**config.mk**
```make
export PLATFORM = asap7
export DESIGN_NAME = idli_uart_rx_m
export DESIGN_NICKNAME = d
export VERILOG_FILES = /design/src/rtl/idli_pkg.sv /design/src/rtl/idli_uart_rx_fifo_m.sv /design/src/rtl/idli_uart_rx_m.sv
export SDC_FILE = /design/constraint.sdc
export NUM_CORES = 1
export LEC_CHECK = 0
export ABC_AREA = 1
export ABC_CLOCK_PERIOD_IN_PS = 535
export BUFFER_PORTS_ARGS = -buffer_cell BUFx2_ASAP7_75t_R
export CAP_MARGIN = 20
export CORE_AREA = 1 1 11.2 11.4
export CORNER = BC
export CTS_BUF_LIST = BUFx2_ASAP7_75t_R BUFx4_ASAP7_75t_R BUFx8_ASAP7_75t_R
export CTS_CLUSTER_SIZE = 25
export DETAILED_ROUTE_END_ITERATION = 10
export DIE_AREA = 0 0 12.2 12.4
export MAX_ROUTING_LAYER = M5
export PLACE_DENSITY = 0.73
export SETUP_SLACK_MARGIN = 20.0
export SLEW_MARGIN = 30
export SYNTH_ARGS = -nofsm -noshare
export SYNTH_HDL_FRONTEND = slang
export SYNTH_SLANG_ARGS = --single-unit
```
**constraint.sdc**
```tcl
# times in ps, capacitances in fF
create_clock -name i_uart_rx_gck -period 535 [get_ports i_uart_rx_gck]
set_input_delay 26.75 -clock i_uart_rx_gck [delete_from_list [all_inputs] [get_ports i_uart_rx_gck]]
set_output_delay 26.75 -clock i_uart_rx_gck [all_outputs]
set_load 10 [all_outputs]
```
**src/rtl/idli_pkg.sv**
```systemverilog
// Shared idli types and constants: nibble datapath type, UART receiver FSM states
// and the baud divisor used by both UART transmitter and receiver.
package idli_pkg;

    typedef logic [3:0] sqi_data_t;

    typedef enum logic [1:0] {
        UART_RX_IDLE  = 2'd0,
        UART_RX_START = 2'd1,
        UART_RX_DATA  = 2'd2,
        UART_RX_STOP  = 2'd3
    } uart_rx_state_t;

    // Core clocks per UART bit; TX and RX must agree on this.
    localparam int UART_BIT_CYCLES = 16;

endpackage

```
**src/rtl/idli_uart_rx_fifo_m.sv**
```systemverilog
// Byte-wide receive FIFO with a nibble-serial read port (low nibble first).
// Handshake: a nibble transfers when vld && acp; vld = not empty; data holds while vld && !acp.
module idli_uart_rx_fifo_m
    import idli_pkg::*;
#(
    parameter int DEPTH = 4
) (
    input  logic       clk,
    input  logic       rst_n,
    input  logic       push,
    input  logic [7:0] wdata,
    output logic       full,
    output sqi_data_t  data,
    output logic       vld,
    input  logic       acp
);

    localparam int AW = $clog2(DEPTH);

    logic [AW:0] wr_ptr;
    logic [AW:0] rd_ptr;
    logic [7:0]  mem [DEPTH];
    logic [7:0]  head;
    logic        nib_sel;
    logic        xfer;
    logic        pop;

    assign vld  = (wr_ptr != rd_ptr);
    assign full = (wr_ptr[AW-1:0] == rd_ptr[AW-1:0]) && (wr_ptr[AW] != rd_ptr[AW]);
    assign head = mem[rd_ptr[AW-1:0]];
    assign data = !vld ? '0 : (nib_sel ? head[7:4] : head[3:0]);
    assign xfer = vld && acp;
    // The byte leaves the FIFO only once its high nibble has been taken.
    assign pop  = xfer && nib_sel;

    always_ff @(posedge clk or negedge rst_n) begin
        if (!rst_n) begin
            wr_ptr  <= '0;
            rd_ptr  <= '0;
            nib_sel <= 1'b0;
        end else begin
            if (push && !full) wr_ptr <= wr_ptr + 1'b1;
            if (pop)           rd_ptr <= rd_ptr + 1'b1;
            if (xfer)          nib_sel <= !nib_sel;
        end
    end

    always_ff @(posedge clk) begin
        if (push && !full) mem[wr_ptr[AW-1:0]] <= wdata;
    end

endmodule

```
**src/rtl/idli_uart_rx_m.sv**
```systemverilog
// 8N1 UART receiver: synchroniser, frame FSM and bit timing; received bytes go
// into idli_uart_rx_fifo_m and leave as nibbles over a valid/accept handshake.
module idli_uart_rx_m
    import idli_pkg::*;
#(
    parameter int BIT_CYCLES = UART_BIT_CYCLES,
    parameter int FIFO_DEPTH = 4
) (
    input  logic      i_uart_rx_gck,
    input  logic      i_uart_rx_rst_n,
    input  logic      i_uart_rx,
    output sqi_data_t o_uart_rx_data,
    output logic      o_uart_rx_vld,
    input  logic      i_uart_rx_acp,
    output logic      o_uart_rx_ferr,
    output logic      o_uart_rx_ovf
);

    localparam int CW = $clog2(BIT_CYCLES);
    localparam logic [CW-1:0] HALF_LOAD = CW'(BIT_CYCLES / 2 - 1);
    localparam logic [CW-1:0] FULL_LOAD = CW'(BIT_CYCLES - 1);

    logic           rx_meta;
    logic           rx_sync;
    logic           rx_prev;
    logic [1:0]     sync_fill;
    logic           fall;
    uart_rx_state_t state;
    logic [CW-1:0]  cnt;
    logic [2:0]     bit_idx;
    logic [7:0]     shreg;
    logic           fifo_full;
    logic           push;

    // rx_prev only follows real samples, so a line already low at reset release is not an edge.
    always_ff @(posedge i_uart_rx_gck or negedge i_uart_rx_rst_n) begin
        if (!i_uart_rx_rst_n) begin
            rx_meta   <= 1'b1;
            rx_sync   <= 1'b1;
            rx_prev   <= 1'b0;
            sync_fill <= 2'b00;
        end else begin
            rx_meta   <= i_uart_rx;
            rx_sync   <= rx_meta;
            sync_fill <= {sync_fill[0], 1'b1};
            rx_prev   <= sync_fill[1] ? rx_sync : 1'b0;
        end
    end

    assign fall = rx_prev && !rx_sync;
    assign push = (state == UART_RX_STOP) && (cnt == '0) && rx_sync && !fifo_full;

    always_ff @(posedge i_uart_rx_gck or negedge i_uart_rx_rst_n) begin
        if (!i_uart_rx_rst_n) begin
            state          <= UART_RX_IDLE;
            cnt            <= '0;
            bit_idx        <= '0;
            shreg          <= '0;
            o_uart_rx_ferr <= 1'b0;
            o_uart_rx_ovf  <= 1'b0;
        end else begin
            o_uart_rx_ferr <= 1'b0;
            o_uart_rx_ovf  <= 1'b0;
            case (state)
                UART_RX_IDLE: begin
                    if (fall) begin
                        state <= UART_RX_START;
                        cnt   <= HALF_LOAD;
                    end
                end
                UART_RX_START: begin
                    if (cnt == '0) begin
                        if (!rx_sync) begin
                            state   <= UART_RX_DATA;
                            cnt     <= FULL_LOAD;
                            bit_idx <= '0;
                        end else begin
                            state <= UART_RX_IDLE;
                        end
                    end else begin
                        cnt <= cnt - 1'b1;
                    end
                end
                UART_RX_DATA: begin
                    if (cnt == '0) begin
                        shreg   <= {rx_sync, shreg[7:1]};
                        cnt     <= FULL_LOAD;
                        bit_idx <= bit_idx + 1'b1;
                        if (bit_idx == 3'd7) state <= UART_RX_STOP;
                    end else begin
                        cnt <= cnt - 1'b1;
                    end
                end
                UART_RX_STOP: begin
                    if (cnt == '0) begin
                        state <= UART_RX_IDLE;
                        if (!rx_sync)      o_uart_rx_ferr <= 1'b1;
                        else if (fifo_full) o_uart_rx_ovf <= 1'b1;
                    end else begin
                        cnt <= cnt - 1'b1;
                    end
                end
                default: state <= UART_RX_IDLE;
            endcase
        end
    end

    idli_uart_rx_fifo_m #(
        .DEPTH (FIFO_DEPTH)
    ) u_fifo (
        .clk   (i_uart_rx_gck),
        .rst_n (i_uart_rx_rst_n),
        .push  (push),
        .wdata (shreg),
        .full  (fifo_full),
        .data  (o_uart_rx_data),
        .vld   (o_uart_rx_vld),
        .acp   (i_uart_rx_acp)
    );

endmodule

```
==> out/metrics.yaml <==
rsz0062_at_grt: "false"
cts_setup_buffers: 0
yosys.area_share.simple_pct: 31.2
maxSlewHeadroom_pct: 42.1
io-pin-count: 11
worstRegToRegCells: 5
htree_levels: 3
start_util_pct: 53.5
cts_buffers: 9
wire_per_inst_um: 1.64
finalSetupTns_ps: 0
period_share_pct: 66.5
reg2reg_from: "u_fifo.rd_ptr[1]"
grtUsageTotal_pct: 9.74
row_count: 38
endpoint_kind: "output port"
synth_seq_cells: 63
initialDrtViolationCount: 102
clock_path_buffers: 2
hpwl_um: 630
grt_first_pass_wirelength_um: 1430
period_needed_ps: 356
yosys.area_share.adder_pct: 0
synth_cell_types: 27
clock_latency_ps: 47
worstPathRequired_ps: 508
gr-total-overflow: 0
drive_above_1_share_pct: 21.3
power_density_nw_per_um2: 10100
synthesis.area_um2: 55.7
clock-sinks: 63
drt.antenna.violating_nets: 0
clock-skew-final_ps: 4.71
synthCells: 399
n_antenna_cell: 0
slew_violations: 0
reg2reg_slack_ps: 226
clk_pin_slew_worst_paths_ps: 27
die_area_um2: 151
crit_type: "reg2out"
fin_util_pct: 57.2
cp-endpoint: "o_uart_rx_data[1]"
grt_max_degree: 36
drc: 0
seq_area_frac_synth_pct: 37.9
ir_drop_v: 0.00506
coreArea_um2: 104
startpoint: "u_fifo.rd_ptr[0]"
die_h_um: 12.4
synth_comb_area_leader: "simple AND/OR/NAND/NOR gates"
avgSynthCellArea_um2: 0.140
via_per_inst: 6.13
cts_hold_buf: 4
fmax_ghz: 2.81
die_w_um: 12.2
routabilityCongestion: 0.539
wl_m3_um: 457
nNetsFinal: 444
finalWirelength_um: 853
area_growth_pct: 6.91
synth-xor-area-share_pct: 3.19
worst_pin_slew_ps: 185
dr.pass1.iters: 3
holdWs_ps: 9.89
crit_fanout: 24
rr_endpoint: "u_fifo.mem[0][0]"
cp-start-kind: "flip-flop"
final_cells: 521
yosysWarnings: 1
min_path_cells: 5
placedCellCount: 500
synth-compound-area-share_pct: 18.4
cts_tree: "built"
outcome: "complete, no violations"
leakage_nw: 32.4
root_buffer: "BUFx2"
vias: 3195
setup_viol: 0
hp-class: "in2reg"
hold_violations: 0
dr_wl_m4_um: 44
port-buffer-count: 10
power_uw: 600
m2_length_um: 338
cts_resized: 0
arrival_ps: 329
grt_pass1_vias: 2979
cap_violations: 0
[cell families after synthesis]
kind of cell              Yosys count
other                               1
xor gates and xnor gates           11
buffers and inverters              85
AOI/OAI and AO/OA                  97
and+or+nand+nor                   142
DFF                                63
[cell usage after synthesis (all sizes together)]
library cell	instances	share of area, %
XOR2	7	2.0
AO21	36	5.7
INV	69	5.6
DFFHQN	32	17
OR2	1	0.16
OA21	4	0.73
BUF	16	3.7
DFFASRHQN	31	21
NAND3	35	10
TIEHI	1	0.079
AND3	10	1.6
AOI21	6	1.3
OAI21	50	10
NAND2	69	14
XNOR2	4	1.2
AND2	4	0.63
NOR3	1	0.29
OAI22	1	0.26
NOR2	22	4.1
[per-stage QoR]
stage	setup slack, ps	instance area (µm²)
after floorplan	301	57.1
after CTS	179	59.5
final	179	59.5
after detailed placement	232	57.9
after global routing	164	59.5
after global placement	235	57.9
[cell type report]
cell class / count / area, µm²
clock buffers: 9 / 0.656
repair buffers: 15 / 1.09
well taps: 76 / 2.22
flip-flops and latches: 63 / 21.1
clock inverters: 7 / 0.583
tie cells: 32 / 1.40
fillers: 520 / 44.6
inverters: 69 / 3.11
multi-input cells: 250 / 29.4
[cells in the final DEF, fill, tap and decap left out, drive strengths merged, types with 7 or more instances in the layout]
cell type,instances
AO21,36
XOR2,7
NAND3,35
DFFASRHQN,31
OAI21,50
NAND2,69
NOR2,22
DFFHQN,32
TIEHI,32
INV,76
AND3,10
BUF,24
[power breakdown]
part,internal [mW],total (mW),leakage (nW),switching [mW]
sequential,0.180,0.221,8.62,0.0412
combinational,0.104,0.275,23.0,0.171
clock,0.0307,0.104,0.815,0.0737
[routing by layer]
layer / global-route usage, % / part of all wire (%) / vias to the layer above
M1: - / - / 1306
M6: - / 0 / 0
M3: 15.3 / 54 / 103
M2: 17.3 / 40 / 1769
M5: 1.72 / 1.4 / 0
M7: - / 0 / -
M4: 2.05 / 5.2 / 17
[worst max-delay path: stages (launching register included)]
cell and delay (ps):
DFFASRHQNx1 87, INVx1 90, NAND2x1 30, AO21x1 16
AO21x1 15, AOI21x1 8, BUFx2 27
[registers in the layout, indices dropped and copies added (netlist names)]
signal / cells
bit_idx: 3
cnt: 4
o_uart_rx_ferr: 1
o_uart_rx_ovf: 1
rx_meta: 1
rx_prev: 1
rx_sync: 1
shreg: 8
state: 2
sync_fill: 2
u_fifo.mem: 32
u_fifo.nib_sel: 1
u_fifo.rd_ptr: 3
u_fifo.wr_ptr: 3
[how the worst min path moves through the flow]
stage | from | end
global route | i_uart_rx_acp | u_fifo.rd_ptr[2]
finish | i_uart_rx_acp | u_fifo.rd_ptr[2]
global placement | i_uart_rx | rx_meta
detailed placement | i_uart_rx | rx_meta
floorplan | i_uart_rx_rst_n | rx_meta
CTS | i_uart_rx_rst_n | u_fifo.rd_ptr[1]
No activity file was read; power rests on OpenSTA's default activity.
